===== config.mk =====
export PLATFORM = ihp-sg13g2
export DESIGN_NAME = spi_operand_rx
export DESIGN_NICKNAME = d
export VERILOG_FILES = /design/src/rtl/spi_mult_pkg.sv /design/src/rtl/spi_input_sync.sv /design/src/rtl/spi_operand_rx.sv
export SDC_FILE = /design/constraint.sdc
export NUM_CORES = 1
export LEC_CHECK = 0
export BUFFER_PORTS_ARGS = -buffer_cell sg13g2_buf_2
export CORE_MARGIN = 20
export CORE_UTILIZATION = 47
export DETAILED_ROUTE_END_ITERATION = 8
export PLACE_DENSITY = 0.83
export SYNTH_ARGS = -nofsm -noshare
export SYNTH_HDL_FRONTEND = slang
export SYNTH_SLANG_ARGS = --single-unit

===== constraint.sdc =====
create_clock -name clk -period 1.1 [get_ports clk]
set_clock_uncertainty 0.2 [all_clocks]
set_input_delay 0.11 -clock clk [delete_from_list [all_inputs] [get_ports clk]]
set_output_delay 0.11 -clock clk [all_outputs]
set_load 0.05 [all_outputs]

===== src/rtl/spi_mult_pkg.sv =====
// -----------------------------------------------------------------------------
// spi_mult_pkg
// Shared definitions for the SPI multiplier front-end (receive) and the MISO
// result stage: receive FSM state encodings, chip-select active level and the
// default operand width / synchroniser depth.
// No ports (package).
// -----------------------------------------------------------------------------
package spi_mult_pkg;

   localparam int   DEF_WIDTH       = 4;
   localparam int   DEF_SYNC_STAGES = 2;

   // Frame is open while the synchronised chip select sits at this level.
   localparam logic CS_ACTIVE       = 1'b1;

   typedef enum logic [1:0] {
      RX_IDLE  = 2'd0,
      RX_SHIFT = 2'd1,
      RX_HOLD  = 2'd2
   } rx_state_t;

endpackage


===== src/rtl/spi_input_sync.sv =====
// -----------------------------------------------------------------------------
// spi_input_sync
// Brings one asynchronous SPI pin into the clk domain through a STAGES-deep
// flop chain, optionally conditions it, and produces registered rise/fall
// strobes together with a level that is time-aligned with those strobes.
//
// MODE: 0 = plain synchroniser
//       1 = one extra delay flop (keeps a data pin aligned with filtered pins)
//       2 = 2-sample majority filter (level moves only after two equal samples;
//           a single-cycle pulse never reaches the output)
//
// Ports
//   clk    in  system clock
//   reset  in  asynchronous, active-high
//   din    in  raw asynchronous pin
//   level  out conditioned level, aligned with rise/fall
//   rise   out 1-cycle pulse on a conditioned 0->1 transition
//   fall   out 1-cycle pulse on a conditioned 1->0 transition
// -----------------------------------------------------------------------------
module spi_input_sync
   import spi_mult_pkg::*;
#(
   parameter int STAGES = DEF_SYNC_STAGES,
   parameter int MODE   = 0
) (
   input  logic clk,
   input  logic reset,
   input  logic din,
   output logic level,
   output logic rise,
   output logic fall
);

   logic [STAGES-1:0] chain;
   logic              sync;
   logic              clean;
   logic              prev;

   always_ff @(posedge clk or posedge reset) begin
      if (reset) begin
         chain <= '0;
      end else begin
         chain <= {chain[STAGES-2:0], din};
      end
   end

   assign sync = chain[STAGES-1];

   generate
      if (MODE == 2) begin : g_filt
         logic s_d;
         logic held;
         // Output follows only once two consecutive samples agree, otherwise
         // the previously accepted value is held.
         assign clean = (sync == s_d) ? s_d : held;
         always_ff @(posedge clk or posedge reset) begin
            if (reset) begin
               s_d  <= 1'b0;
               held <= 1'b0;
            end else begin
               s_d  <= sync;
               held <= clean;
            end
         end
      end else if (MODE == 1) begin : g_dly
         logic s_d;
         assign clean = s_d;
         always_ff @(posedge clk or posedge reset) begin
            if (reset) begin
               s_d <= 1'b0;
            end else begin
               s_d <= sync;
            end
         end
      end else begin : g_none
         assign clean = sync;
      end
   endgenerate

   // Strobes are registered, so level is taken from the same flop stage to
   // keep them in step.
   always_ff @(posedge clk or posedge reset) begin
      if (reset) begin
         prev <= 1'b0;
         rise <= 1'b0;
         fall <= 1'b0;
      end else begin
         prev <= clean;
         rise <= clean & ~prev;
         fall <= ~clean & prev;
      end
   end

   assign level = prev;

endmodule


===== src/rtl/spi_operand_rx.sv =====
// -----------------------------------------------------------------------------
// spi_operand_rx
// SPI slave receive front-end for the multiplier. Synchronises sclk/cs/mosi,
// deserialises one frame of two WIDTH-bit operands (A then B, MSB first) and
// presents them with a one-cycle valid pulse. sclk edge strobes are exported
// for the MISO result stage.
//
// Build option: define SPI_GLITCH_FILTER_EN to put a 2-sample majority filter
// on sclk and cs after synchronisation (+1 clk strobe latency, 1-clk pulses
// rejected). mosi is delayed by one clk in that build to stay aligned.
//
// Ports
//   clk            in   system clock
//   reset          in   asynchronous, active-high
//   sclk_in        in   raw SPI clock (must be slower than clk/4)
//   cs_in          in   raw chip select, active-high
//   mosi_in        in   raw serial data, sampled on sclk rising edge
//   busy           in   downstream multiply in progress; completed frames rejected
//   operand_a      out  first WIDTH bits of the last accepted frame
//   operand_b      out  second WIDTH bits of the last accepted frame
//   operands_valid out  1-cycle pulse, operands newly updated
//   frame_error    out  1-cycle pulse: short frame, overrun or busy reject
//   sclk_rise      out  1-cycle pulse per synchronised sclk rising edge
//   sclk_fall      out  1-cycle pulse per synchronised sclk falling edge
// -----------------------------------------------------------------------------
module spi_operand_rx
   import spi_mult_pkg::*;
#(
   parameter int WIDTH       = DEF_WIDTH,
   parameter int SYNC_STAGES = DEF_SYNC_STAGES
) (
   input  logic             clk,
   input  logic             reset,
   input  logic             sclk_in,
   input  logic             cs_in,
   input  logic             mosi_in,
   input  logic             busy,
   output logic [WIDTH-1:0] operand_a,
   output logic [WIDTH-1:0] operand_b,
   output logic             operands_valid,
   output logic             frame_error,
   output logic             sclk_rise,
   output logic             sclk_fall
);

   localparam int FRAME_BITS = 2 * WIDTH;
   localparam int CNT_W      = $clog2(FRAME_BITS);

`ifdef SPI_GLITCH_FILTER_EN
   localparam int CTRL_MODE = 2;
   localparam int DATA_MODE = 1;
`else
   localparam int CTRL_MODE = 0;
   localparam int DATA_MODE = 0;
`endif

   logic sclk_lvl_unused;
   logic cs_lvl_unused;
   logic cs_rise;
   logic cs_fall;
   logic mosi_lvl;
   logic mosi_rise_unused;
   logic mosi_fall_unused;

   spi_input_sync #(.STAGES(SYNC_STAGES), .MODE(CTRL_MODE)) u_sync_sclk (
      .clk   (clk),
      .reset (reset),
      .din   (sclk_in),
      .level (sclk_lvl_unused),
      .rise  (sclk_rise),
      .fall  (sclk_fall)
   );

   spi_input_sync #(.STAGES(SYNC_STAGES), .MODE(CTRL_MODE)) u_sync_cs (
      .clk   (clk),
      .reset (reset),
      .din   (cs_in),
      .level (cs_lvl_unused),
      .rise  (cs_rise),
      .fall  (cs_fall)
   );

   spi_input_sync #(.STAGES(SYNC_STAGES), .MODE(DATA_MODE)) u_sync_mosi (
      .clk   (clk),
      .reset (reset),
      .din   (mosi_in),
      .level (mosi_lvl),
      .rise  (mosi_rise_unused),
      .fall  (mosi_fall_unused)
   );

   logic                  cs_open;
   logic                  cs_close;
   logic                  last_bit;
   logic [FRAME_BITS-1:0] sr_next;

   rx_state_t             state;
   logic [CNT_W-1:0]      cnt;
   logic [FRAME_BITS-1:0] sr;
   logic                  ovr_seen;

   assign cs_open  = (CS_ACTIVE == 1'b1) ? cs_rise : cs_fall;
   assign cs_close = (CS_ACTIVE == 1'b1) ? cs_fall : cs_rise;
   assign last_bit = (cnt == CNT_W'(FRAME_BITS - 1));
   assign sr_next  = {sr[FRAME_BITS-2:0], mosi_lvl};

   always_ff @(posedge clk or posedge reset) begin
      if (reset) begin
         state          <= RX_IDLE;
         cnt            <= '0;
         sr             <= '0;
         ovr_seen       <= 1'b0;
         operand_a      <= '0;
         operand_b      <= '0;
         operands_valid <= 1'b0;
         frame_error    <= 1'b0;
      end else begin
         operands_valid <= 1'b0;
         frame_error    <= 1'b0;
         case (state)
            RX_IDLE: begin
               if (cs_open) begin
                  state    <= RX_SHIFT;
                  cnt      <= '0;
                  sr       <= '0;
                  ovr_seen <= 1'b0;
               end
            end
            RX_SHIFT: begin
               // Final bit wins over a coincident cs release: the frame still
               // completes, but since the close strobe is consumed here we go
               // straight back to IDLE instead of waiting in HOLD.
               if (sclk_rise && last_bit) begin
                  sr <= sr_next;
                  if (!busy) begin
                     operand_a      <= sr_next[FRAME_BITS-1:WIDTH];
                     operand_b      <= sr_next[WIDTH-1:0];
                     operands_valid <= 1'b1;
                  end else begin
                     frame_error    <= 1'b1;
                  end
                  state <= cs_close ? RX_IDLE : RX_HOLD;
               end else if (cs_close) begin
                  frame_error <= 1'b1;
                  state       <= RX_IDLE;
               end else if (sclk_rise) begin
                  sr  <= sr_next;
                  cnt <= cnt + CNT_W'(1);
               end
            end
            RX_HOLD: begin
               if (cs_close) begin
                  state <= RX_IDLE;
               end else if (sclk_rise && !ovr_seen) begin
                  frame_error <= 1'b1;
                  ovr_seen    <= 1'b1;
               end
            end
            default: begin
               state <= RX_IDLE;
            end
         endcase
      end
   end

endmodule

==> metrics.cfg, run 1 <==
[finish]
fin_nets=171
antenna_cells=0
layout-drive-gt1-share=0.2647
fillers=240
layout_common_cells=dfrbpq_1, buf_2, buf_1, o21ai_1
final_util=0.6278
syn_to_final_growth_pct=22.62
final_common_cell=dfrbpq_1
final_area_um2=3137

[global_routing]
grt_pass1_wl_um=6220
antenna_found_initial=0
groute.usage.overall=0.04687
grt_max_degree=9
grt_pass1_vias=966
gr-total-overflow=0

[sta]
setup_ws_ns=-0.08098
drv_fanout=0
maxSlewHeadroom=0.9121
period_needed_ns=1.181
maxSlewViolCount=0
fin_crit_sh=1.074
tightest_slew_ns=0.2203
setup_viol=16
grt_setup_unrepaired=yes
fmax_ghz=0.8468
hold_viol=2
holdWs_ns=-0.0004737

[clocking]
clock-sinks=36
cts-buffers-inserted=9
path_clk_slew_ns=0.04
cts_buffer_depth=2
worstSkewPairLatency_ns=0.23
clockRootBuffer=buf_4
tritoncts=done
cts.htree.levels=3

[synthesis]
yosysWarnings=1
synthCells=112
synth-seq-cells=36
ys_types=21
yosysSeqAreaShare=0.6894
syn_nets=118
avgSynthCellArea_um2=22.84
syn_area_um2=2558

[worst_setup_path]
crit_start=u_sync_sclk.rise
crit_required_ns=1.01
criticalPathCategory=flip-flop to flip-flop
crit_path_end_kind=flip-flop
r2r_start=u_sync_sclk.rise
worstPathMaxFanout=6
critPathLaunchType=flip-flop
arrival_ns=1.09

[floorplan]
start_util=0.5120
dieWidth_um=113.8
tapCellCount=0
dieArea_um2=12950
rows=18
die_h_um=113.8
io_pins=18
coreArea_um2=4997

[place]
dp_hpwl_um=2938
io_buffer_count=17
place.gp.congestion=0.4918
placed_area_um2=2805

[run_status]
outcome=finished with violations
violations=hold timing, setup timing

[routing]
drt-metal2-wl_um=2219
drtIter0Drc=67
wl_um=4001
drc_errors=0
routedWlPerCell_um=23.54
dr_wl_metal4_um=196
vias_per_cell=5.953
metal3_length_um=1585
firstDrtPassIters=4
vias=1012
antenna_left=0

[power_and_ir_drop]
leakage_uw=0.1372
power_density_nw_per_um2=903.0
vdd_ir_drop_max_mv=9.333

[worst_hold_path]
hp-start=u_sync_mosi.chain[0]
hold_class=flip-flop to flip-flop

[job]
drv_cap=0

==> worst max-delay path: stages, from the launching register on <==
cell and delay (ns):
dfrbpq_2 0.19, nand4_1 0.16, nand2b_2 0.16, nor2_2 0.07, buf_4 0.13, mux2_1 0.16
==> per-stage QoR <==
| step | setup slack (ns) | power, uW | instances | setup TNS [ns] |
|---|---|---|---|---|
| 6_report | -0.08098 | 2833 | 170 | -1.031 |
| 5_1_grt | -0.1484 | 2931 | 170 | -2.183 |
| 4_1_cts | -0.03594 | 2835 | 169 | -0.2693 |
| 3_5_place_dp | -0.05788 | 2185 | 144 | -0.7278 |
| 3_3_place_gp | -0.006657 | 2162 | 144 | -0.03026 |
| 2_1_floorplan | -0.1139 | 2087 | 112 | -0.9115 |
==> state kept, by name, indices dropped and copies added (netlist names) <==
name               flops
u_sync_sclk.fall       1
u_sync_cs.fall         1
u_sync_mosi.level      1
u_sync_cs.level        1
frame_error            1
state                  2
operand_b              4
operand_a              4
operands_valid         1
u_sync_sclk.chain      2
u_sync_sclk.level      1
u_sync_sclk.rise       1
cnt                    3
u_sync_cs.rise         1
u_sync_mosi.chain      2
u_sync_cs.chain        2
ovr_seen               1
sr                     7
==> final timing paths <==
path                                         to  cells after the start  slack, ns
max in group asynchronous                cnt[1]                      3       0.49
max                                operand_a[2]                      5      -0.08
min in group asynchronous     u_sync_mosi.level                      3       0.07
min reg2reg                u_sync_mosi.chain[1]                      0    -0.0005
max reg2reg                        operand_a[2]                      5      -0.08
min                        u_sync_mosi.chain[1]                      0    -0.0005
==> cell families (layout without fill, tap and decap cells) <==
logic type	Yosys count	count (layout)	share of synthesized area
and+or+nand+nor	28	28	0.1007
DFF	36	36	0.6894
AOI/OAI and AO/OA	28	28	0.1098
buffers and inverters	11	69	0.03617
muxes	9	9	0.06384
==> power by group <==
part           switching, uW  internal (uW)
sequential              39.5           1890
combinational            155            110
clock                    299            341
total                    493           2340
==> metal layers <==
| metal | share of wire | vias to the layer above | GRT usage |
|---|---|---|---|
| Metal1 | - | 531 | - |
| Metal2 | 0.55 | 439 | 0.1265 |
| Metal3 | 0.40 | 42 | 0.06842 |
| Metal5 | 0 | - | 0 |
| Metal4 | 0.049 | 0 | 0 |
==> cells in the mapped netlist <==
cell,number,share of area
nand2b_2,1,0.0057
mux2_1,9,0.064
nor2_2,1,0.0043
dfrbpq_1,36,0.69
nand3b_1,3,0.015
a21oi_2,1,0.0057
nand2b_1,2,0.0071
nor2b_2,1,0.0050
a22oi_1,8,0.034
a21oi_1,5,0.018
nor2b_1,4,0.014
o21ai_1,12,0.043
buf_1,3,0.0085
inv_1,6,0.013
buf_8,1,0.0092
a21o_1,2,0.0099
nand2_1,11,0.031
buf_4,1,0.0057
and2_1,2,0.0071
nand4_1,1,0.0043
nor3_1,2,0.0071
==> layout make-up <==
cell class              instances  area, um2  share of cell area
multi-input cells              65      723.9              0.2308
clock inverters                 4      21.77            0.006940
repair buffers                 47      439.1              0.1400
clock buffers                  12      152.4             0.04858
flip-flops and latches         36       1765              0.5628
inverters                       6      34.47             0.01099
==> timing repair <==
item                       in CTS  in global routing
gates resized for setup         4                  8
hold buffers                    5                  0
setup endpoints to repair      16                 20
pin swaps                       6                  5
setup buffers                   4                  1
cloned                          0                  0
hold endpoints to repair        5                  0
No activity file was read; power rests on OpenSTA's default activity.
==> inputs of run 2 (changes only) <==
--- a/config.mk
+++ b/config.mk
@@ -5,11 +5,13 @@
 export SDC_FILE = /design/constraint.sdc
 export NUM_CORES = 1
 export LEC_CHECK = 0
-export BUFFER_PORTS_ARGS = -buffer_cell sg13g2_buf_2
+export CAP_MARGIN = 20
 export CORE_MARGIN = 20
 export CORE_UTILIZATION = 47
 export DETAILED_ROUTE_END_ITERATION = 8
-export PLACE_DENSITY = 0.83
+export DONT_BUFFER_PORTS = 1
+export PLACE_DENSITY = 0.79
+export REMOVE_ABC_BUFFERS = 1
 export SYNTH_ARGS = -nofsm -noshare
 export SYNTH_HDL_FRONTEND = slang
 export SYNTH_SLANG_ARGS = --single-unit
==> metrics.cfg, run 2 (synthesized netlist as in run 1, its figures left out) <==
[run_status]
outcome=finished with violations
violations=hold timing, setup timing

[worst_setup_path]
criticalPathCategory=flip-flop to flip-flop
reg2regPathDepth=5  ; unchanged
arrival_ns=1.02  ; -0.07 ns
worstPathMaxFanout=8  ; +2
worstReg2RegEnd=operand_b[1]
crit_path_end_kind=flip-flop
crit_required_ns=1.00  ; about the same
cp_cell_sequence=nand4_1 > nand2b_2 > nor2_2 > buf_8 > mux2_1
path_delay_family=simple AND/OR/NAND/NOR gates
critPathLaunchType=flip-flop
r2r_start=u_sync_sclk.rise
crit_start=u_sync_sclk.rise
critPathMaxStageDelay_ns=0.19  ; about the same
critical_path_buf_inv_count=1  ; unchanged
slowest_stage=dfrbpq_1
rrSetupSlack_ns=-0.02  ; +0.06 ns

[global_routing]
gr-total-overflow=0  ; unchanged
antenna_found_initial=0  ; unchanged
grt_max_degree=9  ; unchanged
groute.usage.overall=0.04467  ; -0.002205
grt_pass1_wl_um=6134  ; -1.4%
grt_pass1_vias=1007  ; +4.2%

[sta]
setup_tns_ns=-0.1820  ; +0.8485 ns
fmax_ghz=0.8914  ; +5.3%
drv_fanout=0  ; unchanged
fin_crit_sh=1.020  ; -0.05376
grt_setup_unrepaired=yes
holdWs_ns=-0.002410  ; -0.001937 ns
tightest_slew_ns=0.2268  ; +0.006553 ns
setup_ws_ns=-0.02185  ; +0.05913 ns
period_needed_ns=1.122  ; -0.05913 ns
setup_viol=13  ; -3
maxSlewHeadroom=0.9095  ; -0.002614
maxSlewViolCount=0  ; unchanged
hold_viol=1  ; -1

[clocking]
tritoncts=done
path_clk_slew_ns=0.04  ; about the same
cts.htree.levels=3  ; unchanged
cts_buffer_depth=2  ; unchanged
worstSkewPairLatency_ns=0.21  ; -0.02 ns
clock-sinks=36  ; unchanged
clockRootBuffer=buf_4
cts-buffers-inserted=9  ; unchanged

[place]
io_buffer_count=0  ; -17
dp_hpwl_um=2674  ; -9.0%
place.gp.congestion=0.4840  ; -1.6%
placed_area_um2=2760  ; -1.6%

[finish]
fillers=246  ; +2.5%
layout-drive-gt1-share=0.1384  ; -0.1263
top_regs=sr: 7 flops, operand_a: 4 flops, operand_b: 4 flops
multi_input_area_um2=707.6  ; -2.3%
largest-register=sr
antenna_cells=0  ; unchanged
fin_nets=163  ; -4.7%
layout_common_cells=dfrbpq_1, buf_1, o21ai_1, nand2_1
final_common_cell=dfrbpq_1
final_area_um2=3075  ; -2.0%
register_area_um2=1764  ; -0.10%
syn_to_final_growth_pct=20.21
final_util=0.6155  ; -0.01235
largest_register_ffs=7  ; unchanged

[floorplan]
tapCellCount=0  ; unchanged
dieWidth_um=113.8  ; unchanged
rows=18  ; unchanged
dieArea_um2=12950  ; unchanged
die_h_um=113.8  ; unchanged
io_pins=18  ; unchanged
start_util=0.5120  ; unchanged
coreArea_um2=4997  ; unchanged

[worst_hold_path]
min_path_cells=0  ; unchanged
min_to=u_sync_mosi.chain[1]
hp-start=u_sync_mosi.chain[0]
hold_class=flip-flop to flip-flop

[routing]
drtIter0Drc=98  ; +46%
drc_errors=0  ; unchanged
antenna_left=0  ; unchanged
vias_per_cell=6.126  ; +2.9%
firstDrtPassIters=4  ; unchanged
wl_um=3715  ; -7.1%
routedWlPerCell_um=23.36  ; -0.72%
vias=974  ; -3.8%

[power_and_ir_drop]
power_density_nw_per_um2=904.5  ; +0.17%
vdd_ir_drop_max_mv=6.711  ; -28%
leakage_uw=0.1395  ; +1.6%

[job]
drv_cap=0  ; unchanged

==> run 2: worst register-to-register path: stages, from the launching register on <==
cell,delay (ns)
dfrbpq_1,0.19
nand4_1,0.13
nand2b_2,0.15
nor2_2,0.08
buf_8,0.10
mux2_1,0.15
==> run 2: how the worst max path moves through the flow <==
stage,to,cells after the start
detailed placement,sr[3],5
global placement,sr[1],5
CTS,operand_b[1],5
global route,sr[0],5
finish,operand_b[1],5
floorplan,operand_a[0],4
==> run 2: repair_timing <==
item,in CTS,in global routing
setup endpoints to repair,16,20
setup buffers,1,1
hold buffers,8,0
gates resized for setup,2,4
gates cloned,0,0
pin swaps,6,6
endpoints found under the hold margin,19,0
==> run 2: layout make-up <==
cell class | instances | share of cell area
timing repair buffer | 39 | 0.1363
inverter | 6 | 0.01062
clock buffer | 9 | 0.04248
multi-input combinational | 65 | 0.2301
clock inverter | 4 | 0.007080
sequential | 36 | 0.5735
==> run 2: where the power goes <==
part / internal [uW] / switching [uW]
Sequential: 1890 / 44.5
Clock: 310 / 284
Combinational: 110 / 144
Total: 2310 / 473
==> run 2: metal layers <==
metal,GRT usage,vias up,wire [um],part of all wire
Metal4,0,0,170,0.046
Metal3,0.07127,25,1656,0.45
Metal5,0,-,0,0
Metal1,-,505,-,-
Metal2,0.1125,444,1887,0.51
==> run 2: metrics by stage <==
step                std cells  total power, uW  setup slack (ns)
finish                    159             2782          -0.02185
global route              159             2881          -0.09614
CTS                       158             2794          -0.01829
detailed placement        136             2177          -0.04406
global placement          136             2156          -0.02301
floorplan                 107             2080           -0.4168
==> inputs of run 3 (changes only) <==
--- a/config.mk
+++ b/config.mk
@@ -5,13 +5,14 @@
 export SDC_FILE = /design/constraint.sdc
 export NUM_CORES = 1
 export LEC_CHECK = 0
+export BUFFER_PORTS_ARGS = -buffer_cell sg13g2_buf_2
 export CAP_MARGIN = 20
 export CORE_MARGIN = 20
 export CORE_UTILIZATION = 47
 export DETAILED_ROUTE_END_ITERATION = 8
-export DONT_BUFFER_PORTS = 1
-export PLACE_DENSITY = 0.79
+export PLACE_DENSITY = 0.83
 export REMOVE_ABC_BUFFERS = 1
+export SETUP_SLACK_MARGIN = 0.15
 export SYNTH_ARGS = -nofsm -noshare
 export SYNTH_HDL_FRONTEND = slang
 export SYNTH_SLANG_ARGS = --single-unit
==> metrics.cfg, run 3 (synthesized netlist as in run 1, its figures left out) <==
[routing]
vias=1063  ; +9.1%
drc_errors=0  ; unchanged
antenna_left=0  ; unchanged
wl_um=4348  ; +17%
routedWlPerCell_um=24.85  ; +6.3%
firstDrtPassIters=4  ; unchanged
drtIter0Drc=88  ; -10%
vias_per_cell=6.074  ; -0.84%

[global_routing]
busiest_layer=Metal2
grt_pass1_vias=1039  ; +3.2%
metal2_usage=0.1436  ; +0.03106
antenna_found_initial=0  ; unchanged
gr-total-overflow=0  ; unchanged
grt_pass1_wl_um=6631  ; +8.1%
groute.usage.overall=0.05071  ; +0.006043
use_metal4=0  ; unchanged
grt_max_degree=9  ; unchanged
grt.metal3_usage=0.06899  ; -0.002281

[sta]
fmax_ghz=0.8179  ; -8.2%
maxSlewViolCount=0  ; unchanged
grt_setup_unrepaired=yes
tightest_slew_ns=0.1945  ; -0.03234 ns
period_needed_ns=1.223  ; +0.1008 ns
hold_viol=0  ; -1
drv_fanout=0  ; unchanged
setup_ws_ns=-0.1226  ; -0.1008 ns
setup_tns_ns=-1.822  ; -1.640 ns
setup_viol=19  ; +6
fin_crit_sh=1.111  ; +0.09160
maxSlewHeadroom=0.9224  ; +0.01290

[clocking]
clockRootBuffer=buf_4
clock-sinks=36  ; unchanged
cts_buffer_depth=2  ; unchanged
cts-buffers-inserted=9  ; unchanged
tritoncts=done
cts.htree.levels=3  ; unchanged
worstSkewPairLatency_ns=0.22  ; about the same
path_clk_slew_ns=0.04  ; about the same

[floorplan]
dieWidth_um=113.8  ; unchanged
die_h_um=113.8  ; unchanged
io_pins=18  ; unchanged
coreArea_um2=4997  ; unchanged
dieArea_um2=12950  ; unchanged
start_util=0.5120  ; unchanged
rows=18  ; unchanged
tapCellCount=0  ; unchanged

[worst_setup_path]
crit_required_ns=1.01  ; about the same
slowest_stage=nand4_1
path_delay_family=simple AND/OR/NAND/NOR gates
criticalPathCategory=flip-flop to flip-flop
arrival_ns=1.13  ; +0.11 ns
crit_path_end_kind=flip-flop
critPathLaunchType=flip-flop
worstPathMaxFanout=8  ; unchanged
cp_cell_sequence=nand4_1 > nand2b_2 > nor2_2 > buf_8 > mux2_1
critical_path_buf_inv_count=1  ; unchanged
critPathMaxStageDelay_ns=0.20  ; about the same

[finish]
largest_register_ffs=7  ; unchanged
largest-register=sr
layout_common_cells=dfrbpq_1, buf_2, buf_1, o21ai_1
final_area_um2=3337  ; +8.5%
multi_input_area_um2=742.1  ; +4.9%
fin_nets=179  ; +9.8%
final_common_cell=dfrbpq_1
antenna_cells=0  ; unchanged
layout-drive-gt1-share=0.2743  ; +0.1359
fillers=227  ; -7.7%
register_area_um2=1764  ; unchanged
top_regs=sr: 7 flops, operand_a: 4 flops, operand_b: 4 flops
syn_to_final_growth_pct=30.43

[place]
io_buffer_count=17  ; +17
place.gp.congestion=0.4825  ; -0.31%
dp_hpwl_um=2894  ; +8.2%
placed_area_um2=2836  ; +2.8%

[power_and_ir_drop]
leakage_uw=0.1302  ; -6.6%
power_density_nw_per_um2=854.5  ; -5.5%
vdd_ir_drop_max_mv=4.896  ; -27%
finalPower_uw=2851  ; +2.5%

[run_status]
violations=setup timing
outcome=finished with violations

[worst_hold_path]
hold_class=flip-flop to flip-flop

[job]
drv_cap=0  ; unchanged

## run 3: area by class of cell
cell class / instances / share of cell area
timing repair buffer: 55 / 0.1936
multi-input combinational: 65 / 0.2224
clock buffer: 9 / 0.03915
inverter: 6 / 0.009788
sequential: 36 / 0.5285
clock inverter: 4 / 0.006525
## run 3: power breakdown
part | internal (uW) | total [uW] | switching, uW
logic | 150 | 328 | 177
clock network | 310 | 596 | 286
registers | 1890 | 1930 | 38.3
## run 3: worst paths after layout
kind | start | to | slack [ns] | cells past startpoint
worst max-delay path | cnt[2] | operand_b[0] | -0.12 | 5
worst min-delay path | u_sync_cs.chain[0] | u_sync_cs.chain[1] | 0.0003 | 0
worst max register to register | cnt[2] | operand_b[0] | -0.12 | 5
worst min register to register | u_sync_cs.chain[0] | u_sync_cs.chain[1] | 0.0003 | 0
max in group asynchronous | reset | u_sync_mosi.chain[1] | 0.31 | 3
min in group asynchronous | reset | u_sync_mosi.chain[0] | 0.06 | 3
## run 3: metrics by stage
step	setup slack [ns]	cells	hold WS, ns	utilization
finish	-0.1226	175	0.0003239	0.6678
global route	-0.2061	175	0.009315	0.6678
CTS	-0.05261	173	-0.08969	0.6590
detailed placement	-0.09124	144	-0.01414	0.5675
global placement	-0.01361	144	-0.01614	0.5675
floorplan	-0.4168	107	-0.05777	-
## run 3: what timing repair did
| action | CTS | global route |
|---|---|---|
| gates resized for setup | 17 | 2 |
| hold endpoints to repair | 9 | 2 |
| hold buffers | 7 | 1 |
| pin swaps | 14 | 8 |
| setup endpoints to repair | 23 | 24 |
| setup buffers | 9 | 1 |
## run 3: per-layer routing
layer   routed length (um)  vias up
Metal5                   0        -
Metal4                 238        0
Metal3                1754       41
Metal2                2355      484
Metal1                   -      538
